File: config.mk
export PLATFORM = asap7
export DESIGN_NAME = bin_act_packer
export DESIGN_NICKNAME = d
export VERILOG_FILES = /design/src/rtl/bin_act_packer.sv
export SDC_FILE = /design/constraint.sdc
export NUM_CORES = 1
export LEC_CHECK = 0
export ABC_CLOCK_PERIOD_IN_PS = 635
export BUFFER_PORTS_ARGS = -buffer_cell BUFx2_ASAP7_75t_R
export CAP_MARGIN = 25
export CORE_UTILIZATION = 47
export CORNER = TC
export DETAILED_ROUTE_END_ITERATION = 8
export MAX_ROUTING_LAYER = M5
export PLACE_DENSITY = 0.7
export SLEW_MARGIN = 10
export SYNTH_ARGS = -nofsm -noshare
export SYNTH_HDL_FRONTEND = slang
export SYNTH_SLANG_ARGS = --single-unit
File: constraint.sdc
# times in ps, capacitances in fF
create_clock -name clk -period 635 [get_ports clk]
set_clock_uncertainty 15 [all_clocks]
set_input_delay 127 -clock clk [delete_from_list [all_inputs] [get_ports clk]]
set_output_delay 127 -clock clk [all_outputs]
set_load 0.5 [all_outputs]
File: src/rtl/bin_act_packer.sv
// ---------------------------------------------------------------------------
// bin_act_packer
//
// Sign-activation and bit-packing stage at the output of the binary MAC
// datapath. Per-chunk popcounts are accumulated per neuron; on the neuron's
// last chunk the saturated total is compared against the neuron threshold to
// produce one activation bit. Bits are packed LSB-first into IN_WIDTH-bit
// words that are handed downstream over a valid/ready handshake as operands
// for the next layer.
//
// Parameters
//   OUTPUT_WIDTH  width of the incoming popcount
//   ACC_WIDTH     per-neuron accumulator and threshold width
//   IN_WIDTH      packed output word width (one bit per neuron)
//
// Ports
//   clk             clock, rising edge
//   rst_n           asynchronous active-low reset
//   pack_cnt_in     unsigned popcount of one chunk
//   pack_cnt_valid  pack_cnt_in / pack_cnt_last / pack_thresh valid
//   pack_cnt_last   beat is the final chunk of the current neuron
//   pack_thresh     neuron threshold, used only on an accepted last beat
//   pack_cnt_ready  beat (and flush) accepted when high
//   pack_flush      request to emit a partially filled word
//   pack_out        packed activations, bit i = i-th neuron of the word
//   pack_out_nbits  number of valid bits in pack_out
//   pack_out_valid  pack_out / pack_out_nbits valid
//   pack_out_ready  downstream accepts the word when valid && ready
// ---------------------------------------------------------------------------
module bin_act_packer #(
    parameter int OUTPUT_WIDTH = 16,
    parameter int ACC_WIDTH    = 24,
    parameter int IN_WIDTH     = 32
) (
    input  logic                           clk,
    input  logic                           rst_n,
    input  logic [OUTPUT_WIDTH-1:0]        pack_cnt_in,
    input  logic                           pack_cnt_valid,
    input  logic                           pack_cnt_last,
    input  logic [ACC_WIDTH-1:0]           pack_thresh,
    output logic                           pack_cnt_ready,
    input  logic                           pack_flush,
    output logic [IN_WIDTH-1:0]            pack_out,
    output logic [$clog2(IN_WIDTH+1)-1:0]  pack_out_nbits,
    output logic                           pack_out_valid,
    input  logic                           pack_out_ready
);

    localparam int NB_W  = $clog2(IN_WIDTH + 1);
    localparam int SUM_W = ACC_WIDTH + 1;

    localparam logic [NB_W-1:0] LAST_IDX = NB_W'(IN_WIDTH - 1);
    localparam logic [NB_W-1:0] FULL_N   = NB_W'(IN_WIDTH);

    // Output register state machine
    localparam logic [0:0] ST_EMPTY = 1'b0;
    localparam logic [0:0] ST_FULL  = 1'b1;

    logic [0:0]            state;
    logic [ACC_WIDTH-1:0]  acc;
    logic [IN_WIDTH-1:0]   pack_reg;
    logic [NB_W-1:0]       bit_idx;

    logic                  accept;
    logic                  last_acc;
    logic [SUM_W-1:0]      sum_ext;
    logic [ACC_WIDTH-1:0]  sum_sat;
    logic                  act_bit;
    logic [IN_WIDTH-1:0]   pack_next;
    logic [NB_W-1:0]       idx_next;
    logic                  word_full;
    logic                  flush_go;
    logic                  emit;
    logic [IN_WIDTH-1:0]   emit_word;
    logic [NB_W-1:0]       emit_nbits;

    // ------------------------------------------------------------------
    // Handshake
    // ------------------------------------------------------------------
    // A single output register: upstream may only advance when that
    // register is free or is being drained in this same cycle.
    assign pack_out_valid = (state == ST_FULL);
    assign pack_cnt_ready = !pack_out_valid || pack_out_ready;

    assign accept   = pack_cnt_valid && pack_cnt_ready;
    assign last_acc = accept && pack_cnt_last;

    // ------------------------------------------------------------------
    // Saturating accumulate and threshold
    // ------------------------------------------------------------------
    // One extra bit catches the carry out; a set carry clamps to all-ones
    // so a large total can never wrap below the threshold.
    assign sum_ext = {1'b0, acc} + SUM_W'(pack_cnt_in);
    assign sum_sat = sum_ext[ACC_WIDTH] ? {ACC_WIDTH{1'b1}} : sum_ext[ACC_WIDTH-1:0];
    assign act_bit = (sum_sat >= pack_thresh);

    // ------------------------------------------------------------------
    // Pack next state and word emission
    // ------------------------------------------------------------------
    assign idx_next  = last_acc ? bit_idx + NB_W'(1) : bit_idx;
    assign word_full = last_acc && (bit_idx == LAST_IDX);

    // A flush only counts while upstream is allowed to move, and only if
    // there is at least one bit to emit (including a bit packed this cycle).
    assign flush_go = pack_flush && pack_cnt_ready && (idx_next != '0);

    // A flush that coincides with the word-completing beat still yields a
    // single full word, so word_full takes priority in the nbits choice.
    assign emit       = word_full || flush_go;
    assign emit_nbits = word_full ? FULL_N : idx_next;

    // NOTE: every signal driven in an always_comb gets a full default before
    // any conditional update, otherwise synthesis infers a latch.
    always_comb begin
        pack_next = pack_reg;
        emit_word = '0;
        for (int i = 0; i < IN_WIDTH; i++) begin
            if (last_acc && (bit_idx == NB_W'(i))) begin
                pack_next[i] = act_bit;
            end
            // Bits at and above the fill level are forced to zero.
            if (NB_W'(i) < emit_nbits) begin
                emit_word[i] = pack_next[i];
            end
        end
    end

    // ------------------------------------------------------------------
    // Accumulator
    // ------------------------------------------------------------------
    // NOTE: sequential state uses non-blocking assignments so every register
    // samples pre-edge values regardless of statement order.
    always_ff @(posedge clk or negedge rst_n) begin
        if (!rst_n) begin
            acc <= '0;
        end else if (accept) begin
            if (pack_cnt_last) begin
                acc <= '0;
            end else begin
                acc <= sum_sat;
            end
        end
    end

    // ------------------------------------------------------------------
    // Packing register
    // ------------------------------------------------------------------
    always_ff @(posedge clk or negedge rst_n) begin
        if (!rst_n) begin
            pack_reg <= '0;
            bit_idx  <= '0;
        end else if (emit) begin
            pack_reg <= '0;
            bit_idx  <= '0;
        end else if (last_acc) begin
            pack_reg <= pack_next;
            bit_idx  <= idx_next;
        end
    end

    // ------------------------------------------------------------------
    // Output register state machine
    // ------------------------------------------------------------------
    // emit can only be high while pack_cnt_ready is high, so loading a new
    // word never overwrites one that downstream has not taken yet. That also
    // keeps pack_out stable throughout a stall.
    always_ff @(posedge clk or negedge rst_n) begin
        if (!rst_n) begin
            state          <= ST_EMPTY;
            pack_out       <= '0;
            pack_out_nbits <= '0;
        end else begin
            case (state)
                ST_EMPTY: begin
                    if (emit) begin
                        state          <= ST_FULL;
                        pack_out       <= emit_word;
                        pack_out_nbits <= emit_nbits;
                    end
                end
                ST_FULL: begin
                    if (pack_out_ready) begin
                        if (emit) begin
                            // back-to-back: handshake and reload together
                            pack_out       <= emit_word;
                            pack_out_nbits <= emit_nbits;
                        end else begin
                            state <= ST_EMPTY;
                        end
                    end
                end
                default: state <= ST_EMPTY;
            endcase
        end
    end

endmodule

-- Yosys cells after proc, flatten, opt, wreduce, memory -nomap -nowiden
Index checks and enable logic that the tools add are counted.
- $add $sub $neg: 2
- $lt $le $gt $ge: 33
- equality and inequality tests: 32
- multiplexer cells: 81
- bitwise operators: 1
- reductions and logical operators: 42
- operators by type and width (operator ; number):
    32-bit two-way mux ; 4
    6-bit by 5-bit equality test with 1-bit output (second input constant) ; 16
    5-bit by 6-bit < comparator with 1-bit output (first input constant) ; 16
    1-bit two-way mux ; 66
    32-bit case mux with 2 select lines ; 1
    6-bit by 4-bit equality test with 1-bit output (second input constant) ; 8
    4-bit by 6-bit < comparator with 1-bit output (first input constant) ; 8
    24-bit two-way mux ; 2
    1-bit logical AND ; 36
    6-bit two-way mux ; 6
    24-bit by 16-bit adder with 25-bit output ; 1
    6-bit by 3-bit equality test with 1-bit output (second input constant) ; 4
    24-bit greater-or-equal comparator ; 1
    3-bit by 6-bit < comparator with 1-bit output (first input constant) ; 4
    6-bit by 2-bit equality test with 1-bit output (second input constant) ; 2
    1-bit by 6-bit < comparator with 1-bit output (first input constant) ; 2
    2-bit by 6-bit < comparator with 1-bit output (first input constant) ; 2
    6-bit case mux with 2 select lines ; 1
    6-bit by 1-bit adder with 6-bit output (second input constant) ; 1
    6-bit by 1-bit equality test with 1-bit output (second input constant) ; 1
    6-bit zero test ; 1
    6-bit nonzero test ; 1
    1-bit logical OR ; 2
    2-bit != test (second input constant) ; 1
    4 further kinds ; 4
- register bits: 101
- bits of input ports: 46
- output and inout port bits: 40
- logic and storage cells: 197

-- Depth between registers and ports, before layout
Gate-level depths: netlist of the first run.
- depth in word-level cells: 11
- gate-level depth with buffers: 19
- mapped depth without buffers: 15

-- Worst setup path after synthesis of the first run
Ideal clock, no wire load.
- path kind: input port to flip-flop
- start point: input port pack_cnt_in[0]
- end point: register pack_reg[10]
- setup time: 27.8 ps
- arrival time: 587.6 ps
- data required time: 592.2 ps
- setup slack: 4.6 ps
- stages: 17
- buffers on the path: 3
- path through: NAND2x1 > FAx1 > MAJx2 > OA21x2 > OA21x2 > OA31x2 > OAI21x1 > BUFx3 > AND2x2 > XNOR2x2 > OR5x1 > AO21x1 > AND3x2 > OR3x1 > BUFx6f > BUFx12f > OAI22x1
- cells in the longest elaborated chain, start to end: 6
- ends and longest elaborated chain (item ; line ; text):
    from (decl) ; 37 ; input logic [OUTPUT_WIDTH-1:0] pack_cnt_in,
    24-bit by 16-bit adder with 25-bit output ; 93 ; assign sum_ext = {1'b0, acc} + SUM_W'(pack_cnt_in);
    24-bit two-way mux ; 94 ; assign sum_sat = sum_ext[ACC_WIDTH] ? {ACC_WIDTH{1'b1}} : sum_ext[ACC_WIDTH-1:0];
    24-bit greater-or-equal comparator ; 95 ; assign act_bit = (sum_sat >= pack_thresh);
    1-bit two-way mux ; 118 ; if (last_acc && (bit_idx == NB_W'(i))) begin
    32-bit two-way mux ; 155 ; end else if (last_acc) begin
    32-bit two-way mux ; 152 ; end else if (emit) begin
    to (signal assigned) ; 156 ; pack_reg <= pack_next;
    to (decl) ; 61 ; logic [IN_WIDTH-1:0] pack_reg;
No other way between the ends. The select of a mux whose other input is x is not followed.
A chain may end at the register's enable or synchronous reset.

-- Worst setup path in the final report of the first run
- start point: register acc[0]
- end point: register pack_reg[9]
- cells in the longest elaborated chain, start to end: 6
- ends and longest elaborated chain (item ; line ; text):
    from (decl) ; 60 ; logic [ACC_WIDTH-1:0] acc;
    from (signal assigned) ; 140 ; acc <= sum_sat;
    24-bit by 16-bit adder with 25-bit output ; 93 ;
    24-bit two-way mux ; 94 ;
    24-bit greater-or-equal comparator ; 95 ;
    1-bit two-way mux ; 118 ;
    32-bit two-way mux ; 155 ;
    32-bit two-way mux ; 152 ;
No other way between the ends. The select of a mux whose other input is x is not followed.

==> out/results.ini, run 1 <==
[clock_network]
cts-root-buf=BUFx4
cts_setup_buffers=0
clkSinkCount=101
numCtsBuffers=9
cts_hold_buf=0
cts_max_level=3
cts_tree=built
clk_path_buf_depth=2
ctsResizeCount=0
clkTransAtPathRegs_ps=35
clock_latency_ps=70

[timing]
fin_crit_ps=619
max-slew-margin-rel=0.336
hold_violations=0
finalCritPeriodShare=0.975
setup_violations=0
rsz0062_at_grt=no
finalWorstSetupSlack_ps=16.2
tightest_slew_ps=212
clock.fmax_mhz=1620
maxSlewViolCount=0
whs_ps=40.5

[placed_design]
port_buffers=85
dp_hpwl_um=2050
place_inst=1260
gp_congestion=0.628
dp_worst_setup_slack_ps=-27.9

[power]
p_int_mw=0.479
leakagePower_nw=110
power_frac_seq=0.196
vdd_drop_max_mv=1.87
power_frac_clock=0.131
p_per_area_mw_per_mm2=6170
sw_frac_of_total=0.435
p_sw_mw=0.369
p_comb_frac=0.673

[finish]
regArea_um2=38.3
final_cells=1277
area_delta_synth_final_pct=17.4
multi_input_area_um2=68.9
n_fill_cell=1345
diodes=0
final_layout_size_suffix_gt1_frac=0.377
layout.nets=1203

[floorplanning]
placementRows=58
die_area_um2=316
die-width_um=17.8
ios=86
die_h_um=17.8
start_util=0.476
core_area_um2=246

[worst_setup_path]
cp.arrival_ps=656
reg2reg_from=acc[0]
crit_start=acc[0]
critPathMaxFanout=28
setup.worst_path.end_class=flip-flop
worstPathRequired_ps=673
setup.worst_path.class=flip-flop to flip-flop
cp-start-kind=flip-flop

[detailed_routing]
viasPerCell=7.45
drc=0
avgRoutedWirePerCell_um=2.11
drt_iter0_drc=194
dr_wl_m3_um=1350
routedLengthm2_um=1060
via_count=9512
routed-wl-m4_um=246
ant_nets=0
dr.pass1.iters=4
routed_wl_um=2700

[yosys]
yosys.area.top_type_share=0.327
synth_top_cell_by_area=DFFASRHQNx1
netlist_top_cells_area=DFFASRHQNx1 (33%), AO21x1 (6.7%), AND2x2 (5.8%), INVx1 (5.5%), OA21x2 (5.4%)
syn_avg_cell_area_um2=0.127
async_flop_share=1.00
synthesis.area_um2=117
ys_ff_latch=101
seq_area_frac_synth=0.327
yosysMostFrequentCell=INVx1
synth.distinct_cells=42
ys.flop_type=DFFASRHQNx1
synth_cells=923
yosysWarnings=1
synth.top_cells.by_count=INVx1 (146), DFFASRHQNx1 (101), AO21x1 (89)

[global_route]
overflow=0
grt_pass1_vias=8476
grt_pass1_wl_um=4240
grtUsageTotal=0.133
grt_max_degree=72

[worst_hold_path]
hold_class=flip-flop to flip-flop
min_from=pack_out[1]

[job]
drv_cap=0

[run_status]
outcome=completed

[cell usage in the layout, fill, tap and decap left out, types with 9 or more instances in the layout]
| cell type | count |
|---|---|
| XNOR2x2 | 38 |
| AO21x1 | 89 |
| OR3x1 | 20 |
| BUFx4 | 9 |
| OA21x2 | 62 |
| TIEHIx1 | 101 |
| AND3x1 | 32 |
| AND2x2 | 78 |
| OAI21x1 | 13 |
| AND4x1 | 19 |
| INVx1 | 146 |
| AO32x1 | 44 |
| OR4x1 | 10 |
| BUFx3 | 71 |
| NOR2x1 | 28 |
| OA211x2 | 25 |
| BUFx2 | 84 |
| OAI22x1 | 31 |
| OR2x2 | 25 |
| AO22x1 | 13 |
| DFFASRHQNx1 | 101 |
| NAND2x1 | 42 |
[per-stage QoR]
step / util / power, mW / TNS, ps / area [µm²]
6_report: 0.558 / 0.848 / 0 / 137
5_1_grt: 0.558 / 0.877 / 0 / 137
4_1_cts: 0.557 / 0.847 / 0 / 137
3_5_place_dp: 0.548 / 0.738 / -1023 / 135
3_3_place_gp: 0.548 / 0.736 / -723 / 135
2_1_floorplan: - / 0.601 / 0 / 121
[area by class of cell]
cell class              count  area share
tie cells                 101      0.0322
clock buffers               9     0.00669
multi-input cells         634       0.502
flip-flops and latches    101       0.279
inverters                 146      0.0465
clock inverters             7      0.0102
repair buffers            163      0.0995
well taps                 116      0.0246
[power by group through the flow]
stage               clock network [mW]  logic, mW  registers (mW)
detailed placement                   0      0.568           0.171
finish                           0.111      0.571           0.166
global route                     0.117      0.593           0.168
floorplan                            0      0.434           0.166
global placement                     0      0.566           0.170
CTS                              0.111      0.569           0.166
[path summary, 6_finish.rpt]
path	slack [ps]	end	cells past startpoint
max	16	pack_reg[9]	17
min	40	pack_out[1]	1
max reg2reg	16	pack_reg[9]	17
min reg2reg	40	pack_out[1]	1
max in group asynchronous	445	acc[14]	2
min in group asynchronous	51	pack_out[21]	1
[metal layers]
| metal | GRT usage | part of all wire | vias up |
|---|---|---|---|
| M7 | - | 0 | - |
| M6 | - | 0 | 0 |
| M5 | 0.0180 | 0.016 | 0 |
| M4 | 0.0206 | 0.091 | 58 |
| M3 | 0.213 | 0.50 | 563 |
| M2 | 0.245 | 0.39 | 5294 |
| M1 | - | - | 3597 |
[kinds of logic (layout without fill, tap and decap cells)]
logic type      count (synthesis)  count (layout)  share of synthesized area
compound gates                312             312                      0.306
simple gates                  268             268                      0.210
buf+inv                       187             325                     0.0835
flops                         101             101                      0.327
xor+xnor                       45              45                     0.0618
fa+ha+maj                       9               9                     0.0107
other cells                     1             101                   0.000374
[critical path, stage by stage, from the launching register on]
cell and delay [ps]:
DFFASRHQNx1 69, INVx1 24, NAND2x1 18, FAx1 31
MAJx2 34, OA21x2 26, OA21x2 28, OA31x2 43
OAI21x1 18, BUFx6f 25, OA211x2 40, MAJx2 29
OR5x1 49, AO21x1 26, AND3x2 23, NOR2x1 20
BUFx6f 30, AO32x1 34
Power figures use the tool's default switching activity.
==> run 2, diff against run 1 <==
ABC_AREA = 1   (was default)
==> run 2 against run 1 <==
Effect of this change:
- worst setup slack better by 37 ps
- first-iteration DRC count down 25%
- sequential cell count unchanged
- combinational power down 12%
- critical endpoint is now pack_reg[27]
- largest cell class unchanged
==> out/results.ini, run 2 <==
[global_route]
grt_max_degree=102
grt_pass1_vias=7931
grtUsageTotal=0.128
grt_pass1_wl_um=4070
overflow=0

[finish]
area_delta_synth_final_pct=13.4
layout.nets=1204
final_common_cell=NOR2x1
final_layout_size_suffix_gt1_frac=0.208
n_fill_cell=1399
diodes=0
multi_input_area_um2=72.6
mostFrequentLayoutCells=NOR2x1 (155), INVx1 (153), NAND2x1 (123)
regArea_um2=38.3
finalInstanceArea_um2=136

[placed_design]
gp_congestion=0.654
dp_hpwl_um=2040
dpl-instance-area_um2=133
port_buffers=85

[worst_setup_path]
cpLargestDelayFamily=compound AO/OA/AOI/OAI gates
setup.worst_path.end_class=flip-flop
setup.worst_path.class=flip-flop to flip-flop
critPathMaxFanout=32
crit_top_cell=AOI21x1
cp-start-kind=flip-flop
cp.arrival_ps=632
critPathMaxStageDelay_ps=78
worstPathRequired_ps=685
path_cells=INVx1 > NAND2x1 > FAx1 > INVx1 > NOR2x1 > OAI21x1 > OAI21x1 > NAND2x2 > AOI21x1 > BUFx3 > AOI21x1 > AOI21x1 > NOR2x1 > NAND2x1 > NOR2x1 > AOI21x1 > OAI21x1 > BUFx10 > AOI21x1 > NOR2x1
slowest_stage=DFFASRHQNx1
cp_num_buf_inv=4

[timing]
hold_violations=0
max-slew-margin-rel=0.354
setup_violations=0
maxSlewViolCount=0
setup_tns_ps=0
rsz0062_at_grt=no
finalCritPeriodShare=0.917
tightest_slew_ps=207
clock.fmax_mhz=1720
fin_crit_ps=582

[yosys]
syn_avg_cell_area_um2=0.124
synth_top_cell_by_area=DFFASRHQNx1
yosysMostFrequentCell=NOR2x1
synth.top_cells.by_count=NOR2x1 (155), INVx1 (154), NAND2x1 (123)
seq_area_frac_synth=0.320
yosys.area.top_type_share=0.320
yosysWarnings=1
ys.flop_type=DFFASRHQNx1
async_flop_share=1.00
ys_ff_latch=101
synth.distinct_cells=39
netlist_top_cells_area=DFFASRHQNx1 (32%), NOR2x1 (11%), AOI21x1 (9.3%), NAND2x1 (9.0%), OAI21x1 (7.6%)
synthesis.area_um2=120
synth-xor-area-share=0.0738
synth-compound-area-share=0.232
synth-simple-area-share=0.296
synth_comb_area_leader=simple AND/OR/NAND/NOR gates
synthAdderAreaFrac=0.00389
synth_cells=969

[detailed_routing]
drt_iter0_drc=145
ant_nets=0
dr.pass1.iters=4
drc=0
via_count=8663
routed_wl_um=2580
avgRoutedWirePerCell_um=2.02
viasPerCell=6.78

[power]
power_mw=0.782
vdd_drop_max_mv=3.15
p_per_area_mw_per_mm2=5760
leakagePower_nw=99.9

[floorplanning]
core_area_um2=249
placementRows=58
die-width_um=18.0
die_area_um2=323
start_util=0.480
ios=86
die_h_um=18.0

[run_status]
outcome=completed

[clock_network]
clkTransAtPathRegs_ps=38
cts_tree=built
clk_path_buf_depth=2
cts_setup_buffers=0
cts-root-buf=BUFx4
numCtsBuffers=9
cts_max_level=3
clock_latency_ps=72
cts_hold_buf=0
ctsResizeCount=0
clkSinkCount=101

[worst_hold_path]
hold_class=flip-flop to flip-flop

[job]
drv_cap=0

## run 2: changes by cell type after synthesis, moves of 43 or more
cell     change
OA21x2      -52
AO21x1      -56
OAI21x1     +65
AO32x1      -43
NAND2x1     +81
AOI21x1     +87
NOR2x1     +127
## run 2: cell families (layout without fill, tap and decap cells)
kind of cell,after synthesis,in the layout
adder cells (fa/ha/maj),3,3
flip-flops,101,101
XOR/XNOR,55,55
AND/OR/NAND/NOR,388,388
buffers and inverters,178,271
AO/OA/AOI/OAI,243,243
other,1,101
## run 2: path summary, 6_finish.rpt
check | startpoint | endpoint | slack, ps | depth (start not counted)
hold reg to reg | pack_reg[31] | pack_reg[31] | 48 | 2
setup reg to reg | acc[0] | pack_reg[27] | 53 | 20
setup / recovery | acc[0] | pack_reg[27] | 53 | 20
min in group asynchronous | rst_n | pack_out[18] | 59 | 2
max in group asynchronous | rst_n | acc[15] | 475 | 2
hold / removal | pack_reg[31] | pack_reg[31] | 48 | 2
## run 2: power breakdown
group / total [mW] / internal, mW / leakage, nW / switching, mW
logic: 0.501 / 0.198 / 83.1 / 0.303
registers: 0.167 / 0.143 / 14.6 / 0.0245
clock network: 0.114 / 0.0351 / 2.25 / 0.0789
total: 0.782 / 0.376 / 99.9 / 0.407
## run 2: metrics by stage
stage / cells / setup slack (ps) / utilization / hold WS [ps]
floorplan: 1069 / 55.1 / - / 47.5
global placement: 1262 / 11.8 / 0.534 / 49.7
detailed placement: 1262 / 5.48 / 0.534 / 50.4
CTS: 1278 / 64.2 / 0.545 / 48.5
global route: 1278 / 24.7 / 0.545 / 50.8
finish: 1278 / 53.0 / 0.545 / 48.5
## run 2: per-layer routing
layer / part of all wire / track usage / routed length (µm)
M4: 0.087 / 0.0198 / 224
M2: 0.39 / 0.243 / 1010
M3: 0.50 / 0.199 / 1290
M5: 0.018 / 0.0153 / 47
M6: 0 / - / 0
M7: 0 / - / 0
## run 2: area by class of cell
class                   instances  share of cell area
repair buffers                 99              0.0573
clock buffers                   9             0.00676
well taps                     116              0.0249
inverters                     156              0.0506
flip-flops and latches        101               0.282
tie cells                     101              0.0325
multi-input cells             689               0.534
clock inverters                 7              0.0121
## run 2: worst reg2reg max path, stage delays in order, from the launching register on
cell and delay, ps:
DFFASRHQNx1 78, INVx1 19, NAND2x1 19, FAx1 37
INVx1 25, NOR2x1 17, OAI21x1 15, OAI21x1 28
NAND2x2 15, AOI21x1 45, BUFx3 44, AOI21x1 21
AOI21x1 24, NOR2x1 16, NAND2x1 17, NOR2x1 17
AOI21x1 18, OAI21x1 15, BUFx10 30, AOI21x1 50
NOR2x1 14
==> run 3, diff against run 2 <==
ABC_CLOCK_PERIOD_IN_PS = 570   (was 635)
PLACE_DENSITY = 0.67   (was 0.7)
clock period = 570 ps   (was 635 ps; I/O delays follow)
==> run 3 against run 2 <==
Effect of this change:
- register-to-register slack worse by 23 ps
- critical path depth up 1
- first-iteration DRC count fell by 31%
- sequential cell count unchanged
- total power increased by 16%
==> out/results.ini, run 3 (synthesized netlist as in run 2, its figures left out) <==
[power]
p_sw_mw=0.459
power_frac_clock=0.139
vdd_drop_max_mv=3.80
leakagePower_nw=105
sw_frac_of_total=0.506
power_mw=0.906
p_int_mw=0.447
p_per_area_mw_per_mm2=6540
p_comb_frac=0.656
power_frac_seq=0.205

[clock_network]
cts_max_level=3
numCtsBuffers=9
clkSinkCount=101
cts_setup_buffers=0
cts_hold_buf=0
cts-root-buf=BUFx4
clock_latency_ps=70
ctsResizeCount=0
clkTransAtPathRegs_ps=38
cts_tree=built
clk_path_buf_depth=2

[detailed_routing]
ant_nets=0
avgRoutedWirePerCell_um=1.99
drc=0
routed_wl_um=2620
via_count=8724
drt_iter0_drc=100
viasPerCell=6.63
dr.pass1.iters=4

[finish]
mostFrequentLayoutCells=NOR2x1 (155), INVx1 (153), NAND2x1 (123)
final_layout_size_suffix_gt1_frac=0.233
final_util=0.556
final_common_cell=NOR2x1
layout.nets=1241
finalInstanceArea_um2=139
area_delta_synth_final_pct=15.7
diodes=0

[floorplanning]
placementRows=58
start_util=0.480
die-width_um=18.0
ios=86
die_h_um=18.0
die_area_um2=323
core_area_um2=249

[global_route]
grt_pass1_vias=8034
grt_pass1_wl_um=4090
grt_max_degree=56
grtUsageTotal=0.129
overflow=0

[timing]
max-slew-margin-rel=0.488
whs_ps=38.7
clock.fmax_mhz=1850
tightest_slew_ps=164
finalCritPeriodShare=0.948
maxSlewViolCount=0
finalWorstSetupSlack_ps=29.5
rsz0062_at_grt=no
setup_violations=0
hold_violations=0
fin_crit_ps=540

[worst_setup_path]
cp_num_buf_inv=4
crit_top_cell=OAI21x1
path_cells=INVx1 > NAND2x1 > FAx1 > INVx1 > NOR2x1 > OAI21x1 > OAI21x1 > NAND2x2 > AOI21x1 > BUFx3 > NOR2x1 > NAND2x1 > OAI21x1 > OAI21x1 > AOI21x1 > NOR2x1 > NOR2x1 > OAI21x1 > BUFx6f > AOI21x1 > OAI21x1
cpLargestDelayFamily=compound AO/OA/AOI/OAI gates
setup.worst_path.end_class=flip-flop
critPathMaxFanout=17
critPathMaxStageDelay_ps=77
worstPathRequired_ps=604
cp.arrival_ps=575
setup.worst_path.class=flip-flop to flip-flop
cp-start-kind=flip-flop
slowest_stage=DFFASRHQNx1

[placed_design]
gp_congestion=0.674
dpl-instance-area_um2=137
dp_hpwl_um=2110
dp_worst_setup_slack_ps=-15.5
port_buffers=85

[job]
drv_cap=0

[run_status]
outcome=completed

[worst_hold_path]
hold_class=input port to async pin

==> run 3: changes by cell type in the layout (fill, tap and decap cells not counted), sizes merged <==
cell / before / now
CKINVDC: 4 / 2
INV: 159 / 160
BUF: 108 / 146
==> run 3: cell type report <==
cell class | count | area, µm²
repair buffers | 136 | 11.0
inverters | 156 | 6.88
tie cells | 101 | 4.42
fillers | 1475 | 111
well taps | 116 | 3.38
multi-input cells | 689 | 72.6
flip-flops and latches | 101 | 38.3
clock inverters | 6 | 1.12
clock buffers | 10 | 0.991
==> run 3: layer usage <==
| layer | routed length [µm] | up-vias | global-route usage |
|---|---|---|---|
| M6 | 0 | 0 | - |
| M2 | 996 | 4814 | 0.231 |
| M1 | - | 3436 | - |
| M3 | 1350 | 408 | 0.212 |
| M4 | 200 | 66 | 0.0177 |
| M5 | 69 | 0 | 0.0207 |
| M7 | 0 | - | - |
==> run 3: per-stage QoR <==
stage	TNS (ps)	instances
CTS	0	1315
global route	0	1315
detailed placement	-699	1299
global placement	-257	1299
floorplan	0	1069
finish	0	1315
==> run 3: final timing paths <==
kind                              startpoint           end  slack (ps)  cells past startpoint
worst max-delay path                  acc[0]   pack_out[0]          30                     21
worst min-delay path                   rst_n  pack_out[21]          39                      1
worst max register to register        acc[0]   pack_out[0]          30                     21
max in group asynchronous              rst_n       acc[20]         380                      2
min in group clk                pack_reg[31]  pack_reg[31]          48                      2
worst min register to register  pack_reg[31]  pack_reg[31]          48                      2
==> run 3: worst reg2reg max path, delay by kind of cell, from the launching register on <==
family / cells / stage delay (ps)
AO/OA/AOI/OAI: 9 / 179
flip-flops: 1 / 77
buffers and inverters: 4 / 108
adder cells (fa/ha/maj): 1 / 34
AND/OR/NAND/NOR: 7 / 109
==> run 3: power groups by stage <==
stage          Combinational [mW]  Sequential (mW)  Clock (mW)
6_report                    0.594            0.186       0.126
2_1_floorplan               0.490            0.185           0
3_5_place_dp                0.595            0.191           0
4_1_cts                     0.597            0.186       0.127
3_3_place_gp                0.594            0.191           0
5_1_grt                     0.622            0.188       0.133
